File: config.mk
export PLATFORM = asap7
export DESIGN_NAME = lcm_inverse_flat
export DESIGN_NICKNAME = d
export VERILOG_FILES = /design/src/rtl/lcm_inverse_pkg.sv /design/src/rtl/lcm_inverse_if.sv /design/src/rtl/lcm_inverse_serial_div.sv /design/src/rtl/lcm_inverse.sv /design/src/flat_wrapper.sv
export SDC_FILE = /design/constraint.sdc
export NUM_CORES = 1
export LEC_CHECK = 0
export BUFFER_PORTS_ARGS = -buffer_cell BUFx2_ASAP7_75t_R
export CAP_MARGIN = 20
export CORE_MARGIN = 1
export CORE_UTILIZATION = 46
export CORNER = TC
export DETAILED_ROUTE_END_ITERATION = 16
export PLACE_DENSITY = 0.64
export SETUP_SLACK_MARGIN = 5.0
export SLEW_MARGIN = 20
export SYNTH_ARGS = -nofsm -noshare
export SYNTH_HDL_FRONTEND = slang
export SYNTH_HIERARCHICAL = 1
export SYNTH_MINIMUM_KEEP_SIZE = 0
export SYNTH_SLANG_ARGS = --single-unit
File: constraint.sdc
# times in ps, capacitances in fF
create_clock -name clk -period 2100 [get_ports clk]
set_input_delay 630 -clock clk [delete_from_list [all_inputs] [get_ports clk]]
set_output_delay 630 -clock clk [all_outputs]
set_load 1 [all_outputs]
File: src/rtl/lcm_inverse_pkg.sv
// Shared types and width helpers for the LCM-inverse datapath.
// Widths derive from the operand width: gcd/lcm are 2x, the gcd*lcm product is 4x.
`timescale 1ns/1ps
package lcm_pkg;

    typedef enum logic [1:0] {
        IDLE,
        LOAD,
        DIV,
        DONE
    } inv_state_t;

    localparam int WIDE_FACTOR = 2;
    localparam int PROD_FACTOR = 4;

    function automatic int wide_width(input int data_width);
        return WIDE_FACTOR * data_width;
    endfunction

    function automatic int prod_width(input int data_width);
        return PROD_FACTOR * data_width;
    endfunction

    function automatic int cnt_width(input int data_width);
        return $clog2(PROD_FACTOR * data_width);
    endfunction

endpackage

File: src/rtl/lcm_inverse_if.sv
// Request/result bundle between the GCD/LCM engine side and lcm_inverse.
`timescale 1ns/1ps
interface lcm_inverse_if #(
    parameter int DATA_WIDTH = 8
);
    import lcm_pkg::*;

    localparam int WIDE_W = wide_width(DATA_WIDTH);

    logic                  en;
    logic [DATA_WIDTH-1:0] a;
    logic [WIDE_W-1:0]     gcd;
    logic [WIDE_W-1:0]     lcm;
    logic                  valid;
    logic [DATA_WIDTH-1:0] b;
    logic                  err;
    logic                  busy;

    modport master (
        output en, a, gcd, lcm,
        input  valid, b, err, busy
    );

    modport slave (
        input  en, a, gcd, lcm,
        output valid, b, err, busy
    );

endinterface

File: src/rtl/lcm_inverse_serial_div.sv
// Serial restoring divider, one quotient bit per cycle, dividend MSB first.
// quotient/remainder present the post-step values, so they are final in the done cycle.
`timescale 1ns/1ps
module serial_div #(
    parameter int DIVIDEND_W = 32,
    parameter int DIVISOR_W  = 8
) (
    input  logic                  clk,
    input  logic                  rst,
    input  logic                  start,
    input  logic [DIVIDEND_W-1:0] dividend,
    input  logic [DIVISOR_W-1:0]  divisor,
    output logic                  done,
    output logic [DIVIDEND_W-1:0] quotient,
    output logic [DIVISOR_W:0]    remainder
);
    localparam int CNT_W = $clog2(DIVIDEND_W);
    localparam logic [CNT_W-1:0] LAST = CNT_W'(DIVIDEND_W - 1);

    logic [DIVIDEND_W-1:0] p_q;
    logic [DIVIDEND_W-1:0] q_q;
    logic [DIVISOR_W-1:0]  r_q;
    logic [CNT_W-1:0]      cnt;
    logic                  running;

    logic [DIVISOR_W:0]    r_shift;
    logic [DIVISOR_W:0]    r_next;
    logic [DIVIDEND_W-1:0] q_next;
    logic                  ge;

    // Quotient bits are written MSB first by index rather than shifted, equivalent since Q starts at 0.
    always_comb begin
        r_shift = {r_q, p_q[DIVIDEND_W-1]};
        ge      = (r_shift >= {1'b0, divisor});
        r_next  = ge ? (r_shift - {1'b0, divisor}) : r_shift;
        q_next  = q_q;
        q_next[LAST - cnt] = ge;
    end

    assign done      = running && (cnt == LAST);
    assign quotient  = q_next;
    assign remainder = r_next;

    always_ff @(posedge clk or posedge rst) begin
        if (rst) begin
            p_q     <= '0;
            q_q     <= '0;
            r_q     <= '0;
            cnt     <= '0;
            running <= 1'b0;
        end else if (start) begin
            p_q     <= dividend;
            q_q     <= '0;
            r_q     <= '0;
            cnt     <= '0;
            running <= 1'b1;
        end else if (running) begin
            p_q     <= {p_q[DIVIDEND_W-2:0], 1'b0};
            q_q     <= q_next;
            r_q     <= r_next[DIVISOR_W-1:0];
            cnt     <= cnt + 1'b1;
            if (done) begin
                running <= 1'b0;
            end
        end
    end

endmodule

File: src/rtl/lcm_inverse.sv
// Recovers b = (gcd * lcm) / a and flags triples whose product is not an exact
// DATA_WIDTH-bit multiple of a. Zero a or gcd short-circuits straight to an error result.
`timescale 1ns/1ps
module lcm_inverse
    import lcm_pkg::*;
#(
    parameter int DATA_WIDTH = 8
) (
    input  logic          clk,
    input  logic          rst,
    lcm_inverse_if.slave  bus
);
    localparam int WIDE_W = wide_width(DATA_WIDTH);
    localparam int PROD_W = prod_width(DATA_WIDTH);

    inv_state_t state;
    inv_state_t state_next;

    logic                  en_r1;
    logic                  en_r2;
    logic                  start;
    logic                  early_err;
    logic [DATA_WIDTH-1:0] a_q;
    logic [WIDE_W-1:0]     gcd_q;
    logic [WIDE_W-1:0]     lcm_q;
    logic [PROD_W-1:0]     product;
    logic [DATA_WIDTH-1:0] b_q;
    logic                  err_q;

    logic                  div_start;
    logic                  div_done;
    logic [PROD_W-1:0]     quo;
    logic [DATA_WIDTH:0]   rem;
    logic                  result_err;

    assign start      = en_r1 & ~en_r2;
    assign early_err  = (bus.a == '0) || (bus.gcd == '0);
    assign product    = {{WIDE_W{1'b0}}, gcd_q} * {{WIDE_W{1'b0}}, lcm_q};
    assign div_start  = (state == LOAD);
    assign result_err = (rem != '0) || (quo[PROD_W-1:DATA_WIDTH] != '0);

    assign bus.valid = (state == DONE);
    assign bus.busy  = (state != IDLE);
    assign bus.b     = b_q;
    assign bus.err   = err_q;

    serial_div #(
        .DIVIDEND_W (PROD_W),
        .DIVISOR_W  (DATA_WIDTH)
    ) u_div (
        .clk       (clk),
        .rst       (rst),
        .start     (div_start),
        .dividend  (product),
        .divisor   (a_q),
        .done      (div_done),
        .quotient  (quo),
        .remainder (rem)
    );

    always_ff @(posedge clk or posedge rst) begin
        if (rst) begin
            state <= IDLE;
            en_r1 <= 1'b0;
            en_r2 <= 1'b0;
            a_q   <= '0;
            gcd_q <= '0;
            lcm_q <= '0;
            b_q   <= '0;
            err_q <= 1'b0;
        end else begin
            state <= state_next;
            en_r1 <= bus.en;
            en_r2 <= en_r1;
            if (state == IDLE && start) begin
                a_q   <= bus.a;
                gcd_q <= bus.gcd;
                lcm_q <= bus.lcm;
                if (early_err) begin
                    b_q   <= '0;
                    err_q <= 1'b1;
                end
            end
            // b/err only change when a result is produced, so they hold between operations.
            if (state == DIV && div_done) begin
                err_q <= result_err;
                b_q   <= result_err ? '0 : quo[DATA_WIDTH-1:0];
            end
        end
    end

    always_comb begin
        state_next = state;
        unique case (state)
            IDLE: begin
                if (start) begin
                    state_next = early_err ? DONE : LOAD;
                end
            end
            LOAD: state_next = DIV;
            DIV: begin
                if (div_done) begin
                    state_next = DONE;
                end
            end
            DONE: state_next = IDLE;
            default: state_next = IDLE;
        endcase
    end

endmodule

File: src/flat_wrapper.sv
// flat-port wrapper written by rule: the top's interface ports become plain ports
module lcm_inverse_flat import lcm_pkg::*;
#(
    parameter int DATA_WIDTH = 8
)
  (clk, rst, bus_en, bus_a, bus_gcd, bus_lcm, bus_valid, bus_b, bus_err, bus_busy);
  lcm_inverse_if #(.DATA_WIDTH(DATA_WIDTH)) bus_i ();
  input  logic clk;
  input  logic rst;
  input wire logic [$bits(bus_i.en)-1:0] bus_en;
  input wire logic [$bits(bus_i.a)-1:0] bus_a;
  input wire logic [$bits(bus_i.gcd)-1:0] bus_gcd;
  input wire logic [$bits(bus_i.lcm)-1:0] bus_lcm;
  output wire logic [$bits(bus_i.valid)-1:0] bus_valid;
  output wire logic [$bits(bus_i.b)-1:0] bus_b;
  output wire logic [$bits(bus_i.err)-1:0] bus_err;
  output wire logic [$bits(bus_i.busy)-1:0] bus_busy;
  assign bus_i.en = bus_en;
  assign bus_i.a = bus_a;
  assign bus_i.gcd = bus_gcd;
  assign bus_i.lcm = bus_lcm;
  assign bus_valid = bus_i.valid;
  assign bus_b = bus_i.b;
  assign bus_err = bus_i.err;
  assign bus_busy = bus_i.busy;
  lcm_inverse #(.DATA_WIDTH(DATA_WIDTH)) u_core (.clk(clk), .rst(rst), .bus(bus_i));
endmodule
==> results.json, run 1 <==
{
  "status": "finished, final reports clean",
  "num_rows": 83,
  "drive_above_1_share_pct": 25.87,
  "synth_compound_area_share_pct": 14.71,
  "hold_viol_final": 0,
  "dieArea_sq_um": 603.5,
  "num-nets-final": 2283,
  "critPathMaxFanout": 19,
  "finalCritPeriodShare_pct": 45.67,
  "final_common_cell": "INVx1",
  "vias": 15670,
  "ys_seq_area_share_pct": 21.20,
  "vias_per_cell": 7.028,
  "crit_path_max_incr_delay_ps": 146,
  "syn2layout_area_growth_pct": 6.087,
  "cp-end-kind": "flip-flop",
  "wirelength_mm": 4.482,
  "synth_async_sr_flop_share_pct": 100.0,
  "ys_seq_elements": 131,
  "cts_tree": "built",
  "h-tree-depth": 4,
  "die_w_microns": 24.57,
  "hpwlAfterDp_mm": 3.368,
  "drc_errors": 0,
  "drtPass1Iterations": 4,
  "cpMaxStageDelayCell": "DFFASRHQNx1",
  "place_area_sq_um": 240.1,
  "grt_max_degree": 72,
  "diodes": 0,
  "cts_made_buffers": 17,
  "grt_pass1_wl_mm": 7.455,
  "clock-skew-final_ps": 12.78,
  "arrival_ps": 1016,
  "synthFlopType": "DFFASRHQNx1",
  "grt_overflow": 0,
  "design_area_sq_um": 248.5,
  "portBuffers": 53,
  "netlist_instances": 1962,
  "yosys.area_share.simple_pct": 24.10,
  "wl_per_cell_microns": 2.010,
  "dieHeight_microns": 24.57,
  "grt_usage_pct": 9.293,
  "syn-cell-area_sq_um": 234.3,
  "start_util_pct": 46.42,
  "clock-sinks": 131,
  "setup_viol": 0,
  "layout_common_cells": "INVx1 (393), NOR2x1 (283), FAx1 (189), NAND2x1 (140)",
  "drtIter0Drc": 362,
  "finalWeightedCongestion": 0.5647,
  "path_buf_inv": 3,
  "worst_ep_required_time_ps": 2157,
  "cts_setup_buffers": 0,
  "synth-adder-area-share_pct": 18.32,
  "root_buffer": "BUFx8",
  "synth_warnings": 34,
  "criticalPathCategory": "reg2reg",
  "yosysUniqueCellTypes": 47,
  "drtAntennaViolNets": 0,
  "finalSetupTns_ps": 0,
  "timing.critical_path.mode_cell": "FAx1",
  "syn_area_per_cell_sq_um": 0.1194,
  "hold_path.class": "reg2reg",
  "cpLargestDelayFamily": "adder cells",
  "relSlewSlack_pct": 25.39,
  "cap_viol_max_count": 0,
  "yosys.area_share.xor_xnor_pct": 10.21,
  "layout_min_cycle_time_ps": 959.1,
  "clock_path_buffers": 2,
  "p_leak_uw": 0.2310,
  "io_pins": 54,
  "p_per_area_nw_per_um2": 603.9,
  "slew_violations": 0,
  "clk_latency_ps": 85,
  "ir_drop_uv": 488.7,
  "tightest_slew_ps": 238.7,
  "max_freq_mhz": 1043,
  "hold_buffers": 0,
  "first_global_vias": 15010,
  "synth_comb_area_leader": "simple AND/OR/NAND/NOR gates",
  "core_area_sq_um": 504.6,
  "rsz0062_at_grt": "no",
  "cp_cell_sequence": "NOR2x1, FAx1, INVx1, FAx1, NOR2x1, FAx1, INVx1, FAx1, INVx1, FAx1, XNOR2x1, OR4x1, OA221x2, OA211x2, OR3x1, OA21x2, OA211x2, XNOR2x1, AO21x1",
  "clkSlewWorstSetupHoldPaths_ps": 14,
  "ctsResizeCount": 0,
  "start_kind": "flip-flop"
}
[power breakdown]
group | internal [uW] | switching, uW
sequential | 40.4 | 0.0338
combinational | 1.46 | 3.96
clock | 64.3 | 39.7
total | 106 | 43.7
[stage by stage]
stage	util, %	hold WS (ps)	std cells	worst slack (ps)	total power (uW)
2_1_floorplan	-	54.09	2091	1236	44.43
3_3_place_gp	47.55	57.75	2194	1169	46.59
3_5_place_dp	47.58	59.15	2196	1158	46.58
4_1_cts	49.13	51.83	2228	1150	150.6
5_1_grt	49.25	53.49	2230	1103	154.2
6_report	49.25	50.92	2230	1141	150.1
[worst paths after layout]
kind / start / endpoint / slack [ps] / cells past startpoint
worst max-delay path: u_core/lcm_q[4]$_DFFE_PP0P_ / u_core/u_div/p_q[28]$_DFFE_PP0P_ / 1141 / 19
worst min-delay path: u_core/en_r1$_DFF_PP0_ / u_core/en_r2$_DFF_PP0_ / 51 / 1
worst max register to register: u_core/lcm_q[4]$_DFFE_PP0P_ / u_core/u_div/p_q[28]$_DFFE_PP0P_ / 1141 / 19
worst min register to register: u_core/en_r1$_DFF_PP0_ / u_core/en_r2$_DFF_PP0_ / 51 / 1
max in group asynchronous: rst / u_core/u_div/q_q[23]$_DFFE_PP0P_ / 1382 / 5
min in group asynchronous: rst / u_core/u_div/p_q[1]$_DFFE_PP0P_ / 555 / 2
[area by class of cell]
| class | count | area [sq um] |
|---|---|---|
| fill | 2668 | 256.1 |
| multi-input combinational | 1308 | 157.8 |
| sequential | 131 | 49.66 |
| inverter | 397 | 17.42 |
| clock buffer | 22 | 6.138 |
| tie | 131 | 5.730 |
| timing repair buffer | 65 | 5.293 |
| tap | 166 | 4.841 |
| clock inverter | 10 | 1.677 |
[routing by layer]
layer  vias up  global-route usage (%)  share of wire (%)  routed length, microns
M7           -                 0.02758                  0                       0
M6           0                       0              0.067                       3
M4          84                   2.016                8.5                     379
M5           2                   1.817                2.1                      93
M2        9029                   21.80                 38                    1692
M3         869                   19.55                 52                    2314
M1        5688                       -                  -                       -
[cells by family after synthesis]
family / count (synthesis)
buf+inv: 521
other cells: 2
xor+xnor: 148
flops: 131
simple gates: 629
fa+ha+maj: 222
compound gates: 309
[registers in the layout, summed over array words and instances (netlist names)]
name / cells
u_core/u_div/p_q: 32
u_core/u_div/q_q: 32
u_core/gcd_q: 16
u_core/lcm_q: 16
u_core/a_q: 8
u_core/bus.b: 8
u_core/u_div/r_q: 8
u_core/u_div/cnt: 5
u_core/state: 2
u_core/bus.err: 1
u_core/en_r1: 1
u_core/en_r2: 1
u_core/u_div/running: 1
[cells in the mapped netlist (48+ instances only)]
library cell	number	area (sq um)
FAx1	189	38.58
BUFx2	117	8.529
XOR2x2	58	9.302
AO21x1	66	5.774
OR2x2	49	4.287
XNOR2x2	78	12.51
NOR2x1	283	24.76
NAND2x1	140	12.25
DFFASRHQNx1	131	49.66
OA211x2	48	5.599
INVx1	396	17.32
OA21x2	107	10.92
No activity file was read; power rests on OpenSTA's default activity.
==> run 2, diff against run 1 <==
- ABC_AREA: default -> 1
- clock period: 2100 -> 945 ps (I/O delays scaled with it)
==> run 2 against run 1 <==
  * Via count is 1.3% lower
  * Count of clock-buffer cells in the layout is 3 lower
  * Routed wire length is 3.6% lower
  * Critical path depth is 5 higher
  * Clock skew is 2.6 ps higher
  * Highest routed layer is now M5
==> results.json, run 2 <==
{
  "status": "finished, final reports clean",
  "grt_pass1_wl_mm": 7.258,
  "ys_seq_elements": 131,
  "root_buffer": "BUFx8",
  "ys_top_cells_by_area": "DFFASRHQNx1 (21%), FAx1 (16%), NOR2x1 (13%)",
  "finalCritPeriodShare_pct": 92.24,
  "clkSlewWorstSetupHoldPaths_ps": 13,
  "finalSetupTns_ps": 0,
  "core_area_sq_um": 504.6,
  "cap_viol_max_count": 0,
  "route.m3.wl_mm": 2.141,
  "synth_area_leader_cell": "DFFASRHQNx1",
  "clk_latency_ps": 87,
  "num-nets-final": 2383,
  "slew_violations": 0,
  "ys_seq_area_share_pct": 21.23,
  "arrival_ps": 927,
  "hold_buffers": 0,
  "cts_made_buffers": 17,
  "clock-sinks": 131,
  "clock_path_buffers": 2,
  "hold_path.class": "reg2reg",
  "hpwlAfterDp_mm": 3.519,
  "synthFlopType": "DFFASRHQNx1",
  "max_freq_mhz": 1147,
  "criticalPathCategory": "reg2reg",
  "vias_per_cell": 6.637,
  "relSlewSlack_pct": 28.59,
  "design_area_sq_um": 252.3,
  "cp-end-kind": "flip-flop",
  "drtAntennaViolNets": 0,
  "start_kind": "flip-flop",
  "die_w_microns": 24.55,
  "tightest_slew_ps": 228.5,
  "hold_viol_final": 0,
  "grt_max_degree": 72,
  "wl_m4_microns": 360,
  "fillers": 2671,
  "yosys-top-cells-count": "INVx1 (491), NOR2x1 (359), FAx1 (189), AND2x2 (137), DFFASRHQNx1 (131)",
  "cts_setup_buffers": 0,
  "multi_input_area_sq_um": 154.4,
  "grt_usage_pct": 9.033,
  "final_common_cell": "INVx1",
  "layout_min_cycle_time_ps": 871.7,
  "h-tree-depth": 4,
  "drive_above_1_share_pct": 20.01,
  "critPathMaxFanout": 12,
  "syn_area_per_cell_sq_um": 0.1165,
  "vias": 15470,
  "wl_m2_mm": 1.771,
  "ctsResizeCount": 0,
  "io_pins": 54,
  "yosysUniqueCellTypes": 39,
  "post-route-util_pct": 50.00,
  "wl_per_cell_microns": 1.854,
  "worst_ep_required_time_ps": 1000,
  "wirelength_mm": 4.320,
  "num_rows": 83,
  "syn2layout_area_growth_pct": 7.880,
  "synth_warnings": 34,
  "synth.top_cell.area_share_pct": 21.23,
  "syn-cell-area_sq_um": 233.9,
  "diodes": 0,
  "place_area_sq_um": 243.9,
  "finalWeightedCongestion": 0.5767,
  "synth_async_sr_flop_share_pct": 100.0,
  "dieArea_sq_um": 602.6,
  "portBuffers": 53,
  "drtPass1Iterations": 4,
  "clock-skew-final_ps": 15.39,
  "seqCellArea_sq_um": 49.66,
  "cts_tree": "built",
  "rsz0062_at_grt": "no",
  "setup_viol": 0,
  "grt_overflow": 0,
  "drc_errors": 0,
  "dieHeight_microns": 24.55,
  "netlist_instances": 2008,
  "start_util_pct": 46.35,
  "top_regs": "u_core/u_div/p_q: 32 flops, u_core/u_div/q_q: 32 flops",
  "synth_most_common_cell": "INVx1",
  "first_global_vias": 14610,
  "drtIter0Drc": 342,
  "reg2reg_slack_ps": 73,
  "layout_common_cells": "INVx1 (487), NOR2x1 (359), FAx1 (189), AND2x2 (137)"
}
-- run 2: changes by cell type after synthesis, moves of 44 or more --
| cell | delta |
|---|---|
| XNOR2x2 | -64 |
| AND2x2 | +101 |
| OA21x2 | -96 |
| OA211x2 | -44 |
| INVx1 | +95 |
| XOR2x2 | +47 |
| NAND2x1 | -100 |
| NOR2x1 | +76 |
| OR2x2 | -47 |
| AOI21x1 | +64 |
-- run 2: cell type report --
cell class	count	area share (%)
clock buffer	19	2.265
clock inverter	13	0.9708
inverter	499	8.726
multi-input combinational	1278	61.20
sequential	131	19.68
tap	166	1.919
tie	131	2.271
timing repair buffer	93	2.964
-- run 2: cell families after synthesis --
logic type / share of synthesized area [%]
AOI/OAI and AO/OA: 15.24
xor gates and xnor gates: 8.983
adders and majority gates: 16.61
buffers and inverters: 12.70
DFF: 21.23
other: 0.03740
and+or+nand+nor: 25.20
-- run 2: through the flow --
stage | hold slack (ps) | std cells | worst slack (ps)
after floorplan | 48.10 | 2137 | 121.7
after global placement | 48.97 | 2296 | 91.72
after detailed placement | 50.07 | 2296 | 78.65
after CTS | 42.01 | 2328 | 60.79
after global routing | 46.63 | 2330 | 28.82
final | 43.55 | 2330 | 73.31
-- run 2: final timing paths --
path,cells past startpoint,to,startpoint
worst max-delay path,24,u_core/u_div/p_q[24]$_DFFE_PP0P_,u_core/lcm_q[6]$_DFFE_PP0P_
worst min-delay path,1,u_core/en_r2$_DFF_PP0_,u_core/en_r1$_DFF_PP0_
worst max register to register,24,u_core/u_div/p_q[24]$_DFFE_PP0P_,u_core/lcm_q[6]$_DFFE_PP0P_
worst min register to register,1,u_core/en_r2$_DFF_PP0_,u_core/en_r1$_DFF_PP0_
max in group asynchronous,3,u_core/u_div/p_q[24]$_DFFE_PP0P_,rst
min in group asynchronous,2,u_core/u_div/r_q[7]$_DFFE_PP0P_,rst
-- run 2: layer usage --
layer | track usage [%] | part of all wire, %
M6 | 0 | 0
M4 | 1.774 | 8.3
M5 | 1.287 | 1.1
M7 | 0 | 0
M2 | 23.01 | 41
M3 | 18.02 | 50
-- run 2: critical path, cell delays in order, from the launching register on --
cell and delay (ps):
DFFASRHQNx1 112, NOR2x1 44, FAx1 52, INVx1 21, FAx1 69, NOR2x1 27
FAx1 48, INVx1 19, FAx1 42, INVx1 20, FAx1 72, NOR2x1 31
INVx1 12, AND2x2 21, AND2x2 19, AO21x1 23, AO21x1 27, AO21x1 33
NAND2x1 17, OAI21x1 16, AOI21x1 25, OAI21x1 14, XOR2x2 34, AND2x2 19
AO221x1 20
Power of run 2 is not shown: default switching activity piles up to over one toggle a cycle in this logic, so the estimate is an artifact.
==> run 3, diff against run 2 <==
- SYNTH_HIERARCHICAL: 1 -> default
- SYNTH_MINIMUM_KEEP_SIZE: 0 -> default
==> run 3 against run 2 <==
  * Die area shrank 1.4%
  * Largest cell class unchanged
  * Global-route usage rose by 0.14 points
  * Routed wire length decreased by 1.9%
  * Utilization increased by 0.069 points
  * Flip-flop and latch count unchanged
==> results.json, run 3 <==
{
  "wirelength_mm": 4.237,
  "m2_usage_pct": 21.77,
  "yosysUniqueCellTypes": 37,
  "layout_min_cycle_time_ps": 837.4,
  "dieArea_sq_um": 594.2,
  "cap_viol_max_count": 0,
  "min_from": "u_core.u_div.q_q[6]$_DFFE_PP0P_",
  "synth_most_common_cell": "INVx1",
  "finalSetupTns_ps": 0,
  "hpwlAfterDp_mm": 3.441,
  "vias_per_cell": 6.577,
  "syn_area_per_cell_sq_um": 0.1163,
  "p_per_area_nw_per_um2": 1342,
  "seqCellArea_sq_um": 49.66,
  "clock-skew-final_ps": 8.165,
  "cp-end-kind": "flip-flop",
  "arrival_ps": 894,
  "synth_async_sr_flop_share_pct": 100.0,
  "setup_viol": 0,
  "slew_violations": 0,
  "fillers": 2611,
  "num_rows": 82,
  "grtUsagem3_pct": 19.85,
  "sw_frac_of_total_pct": 28.77,
  "final_common_cell": "INVx1",
  "cts_tree": "built",
  "final_cells": 2292,
  "ys_top_cells_by_area": "DFFASRHQNx1 (22%), FAx1 (17%), NOR2x1 (14%)",
  "hold_buffers": 0,
  "clk_latency_ps": 81,
  "core_area_sq_um": 493.8,
  "ir_drop_uv": 1599,
  "power.switching_uw": 95.44,
  "first_global_vias": 14670,
  "dpl.cell_count": 2261,
  "diodes": 0,
  "h-tree-depth": 4,
  "crit_start": "u_core.lcm_q[5]$_DFFE_PP0P_",
  "wl_m2_mm": 1.629,
  "die_w_microns": 24.38,
  "drc_errors": 0,
  "tightest_slew_ps": 227.1,
  "grt_max_degree": 70,
  "route.m3.wl_mm": 2.263,
  "synthFlopType": "DFFASRHQNx1",
  "internal-power_uw": 236.0,
  "top_regs": "u_core.u_div.p_q: 32 flops, u_core.u_div.q_q: 32 flops",
  "p_seq_share_pct": 29.7,
  "multi_input_area_sq_um": 151.6,
  "num-nets-final": 2354,
  "clkSlewWorstSetupHoldPaths_ps": 13,
  "wl_m4_microns": 303,
  "p_leak_uw": 0.2212,
  "start_util_pct": 46.65,
  "drtPass1Iterations": 5,
  "worst_ep_required_time_ps": 1002,
  "ys_seq_elements": 131,
  "portBuffers": 53,
  "syn-cell-area_sq_um": 230.3,
  "finalWeightedCongestion": 0.5822,
  "grt_pass1_wl_mm": 7.145,
  "netlist_instances": 1981,
  "critPathMaxFanout": 17,
  "synth_area_leader_cell": "DFFASRHQNx1",
  "finalCritPeriodShare_pct": 88.61,
  "synth.top_cell.area_share_pct": 21.56,
  "cts_setup_buffers": 0,
  "dieHeight_microns": 24.38,
  "clock_path_buffers": 2,
  "drtAntennaViolNets": 0,
  "ys_seq_area_share_pct": 21.56,
  "root_buffer": "BUFx8",
  "grtUsagem4_pct": 1.931,
  "wl_per_cell_microns": 1.849,
  "io_pins": 54,
  "status": "finished, final reports clean",
  "ctsResizeCount": 0,
  "power_frac_clock_pct": 65.3,
  "busiest_layer": "M2",
  "rsz0062_at_grt": "no",
  "drtIter0Drc": 347,
  "max_freq_mhz": 1194,
  "grt_usage_pct": 9.174,
  "drive_above_1_share_pct": 17.20,
  "hold_path.class": "reg2reg",
  "start_kind": "flip-flop",
  "synth_warnings": 1,
  "power_uw": 331.7,
  "combPwrFrac_pct": 5.0,
  "relSlewSlack_pct": 29.03,
  "syn2layout_area_growth_pct": 7.323,
  "clock-sinks": 131,
  "hold_viol_final": 0,
  "grt_overflow": 0,
  "yosys-top-cells-count": "INVx1 (481), NOR2x1 (362), FAx1 (195), DFFASRHQNx1 (131), NAND2x1 (108)",
  "layout_common_cells": "INVx1 (478), NOR2x1 (362), FAx1 (195), DFFASRHQNx1 (131), TIEHIx1 (131)",
  "reg2reg_from": "u_core.lcm_q[5]$_DFFE_PP0P_",
  "criticalPathCategory": "reg2reg",
  "cts_made_buffers": 17,
  "vias": 15070
}
## run 3: changes by cell type after synthesis, moves of 10 or more
| cell | delta |
|---|---|
| AND2x2 | -74 |
| AO21x1 | -30 |
| AO221x1 | -17 |
| AOI21x1 | -13 |
| INVx1 | -10 |
| NAND2x1 | +68 |
| NAND2x2 | -11 |
| OA21x2 | +37 |
| OAI21x1 | +15 |
## run 3: cell families (layout without fill, tap and decap cells)
group / count (synthesis) / count (layout) / share of synthesized area, %
simple gates: 640 / 640 / 25.00
other cells: 1 / 131 / 0.01899
flops: 131 / 131 / 21.56
fa+ha+maj: 197 / 197 / 17.39
xor+xnor: 111 / 111 / 7.728
compound gates: 313 / 313 / 15.70
buf+inv: 588 / 605 / 12.61
## run 3: path summary, 6_finish.rpt
path / to / slack (ps) / cells past startpoint
min in group asynchronous: u_core.gcd_q[7]$_DFFE_PP0P_ / 232 / 2
worst max-delay path: u_core.u_div.p_q[30]$_DFFE_PP0P_ / 108 / 22
worst max register to register: u_core.u_div.p_q[30]$_DFFE_PP0P_ / 108 / 22
worst min-delay path: u_core.u_div.q_q[6]$_DFFE_PP0P_ / 59 / 1
max in group asynchronous: u_core.a_q[1]$_DFFE_PP0P_ / 514 / 3
worst min register to register: u_core.u_div.q_q[6]$_DFFE_PP0P_ / 59 / 1
## run 3: final cells by class
cell class	count	area share, %
tie cells	131	2.318
clock inverters	10	0.4600
repair buffers	89	2.884
flip-flops and latches	131	20.09
clock buffers	21	2.359
inverters	485	8.634
multi-input cells	1261	61.32
well taps	164	1.934
## run 3: power by group through the flow
stage | combinational [uW] | sequential [uW] | clock, uW
finish | 16.4 | 98.6 | 217
floorplan | 12.4 | 99.5 | 0
global route | 17.6 | 98.6 | 225
CTS | 16.4 | 98.6 | 219
global placement | 16.3 | 101 | 0
detailed placement | 16.3 | 101 | 0
## run 3: worst max-delay path, stage by stage (launching register included)
cell         delay [ps]
DFFASRHQNx1         140
NOR2x1               48
FAx1                 52
INVx1                22
FAx1                 70
NOR2x1               28
FAx1                 43
INVx1                19
XOR2x2               40
FAx1                 76
INVx1                29
FAx1                 41
NOR2x1               28
OAI21x1              25
OAI21x1              14
NAND2x1              15
INVx1                14
NAND2x1              19
OAI21x1              17
AOI21x1              20
OAI21x1              15
AND2x2               23
OAI21x1              12
## run 3: routing by layer
layer  up-vias  part of all wire, %
M4          51                  7.2
M1        5649                    -
M5           0                 0.97
M2        8713                   38
M3         661                   53
M6           0                    0
M7           -                    0
## run 3: through the flow
| stage | hold slack [ps] | cell area, sq um | utilization (%) | setup WS, ps |
|---|---|---|---|---|
| finish | 59.25 | 247.2 | 50.07 | 107.6 |
| global route | 61.00 | 247.2 | 50.07 | 60.35 |
| CTS | 59.82 | 247.2 | 50.07 | 103.9 |
| detailed placement | 59.77 | 240.2 | 48.66 | 107.6 |
| global placement | 59.75 | 240.2 | 48.66 | 120.6 |
| floorplan | 54.39 | 236.0 | - | 173.6 |
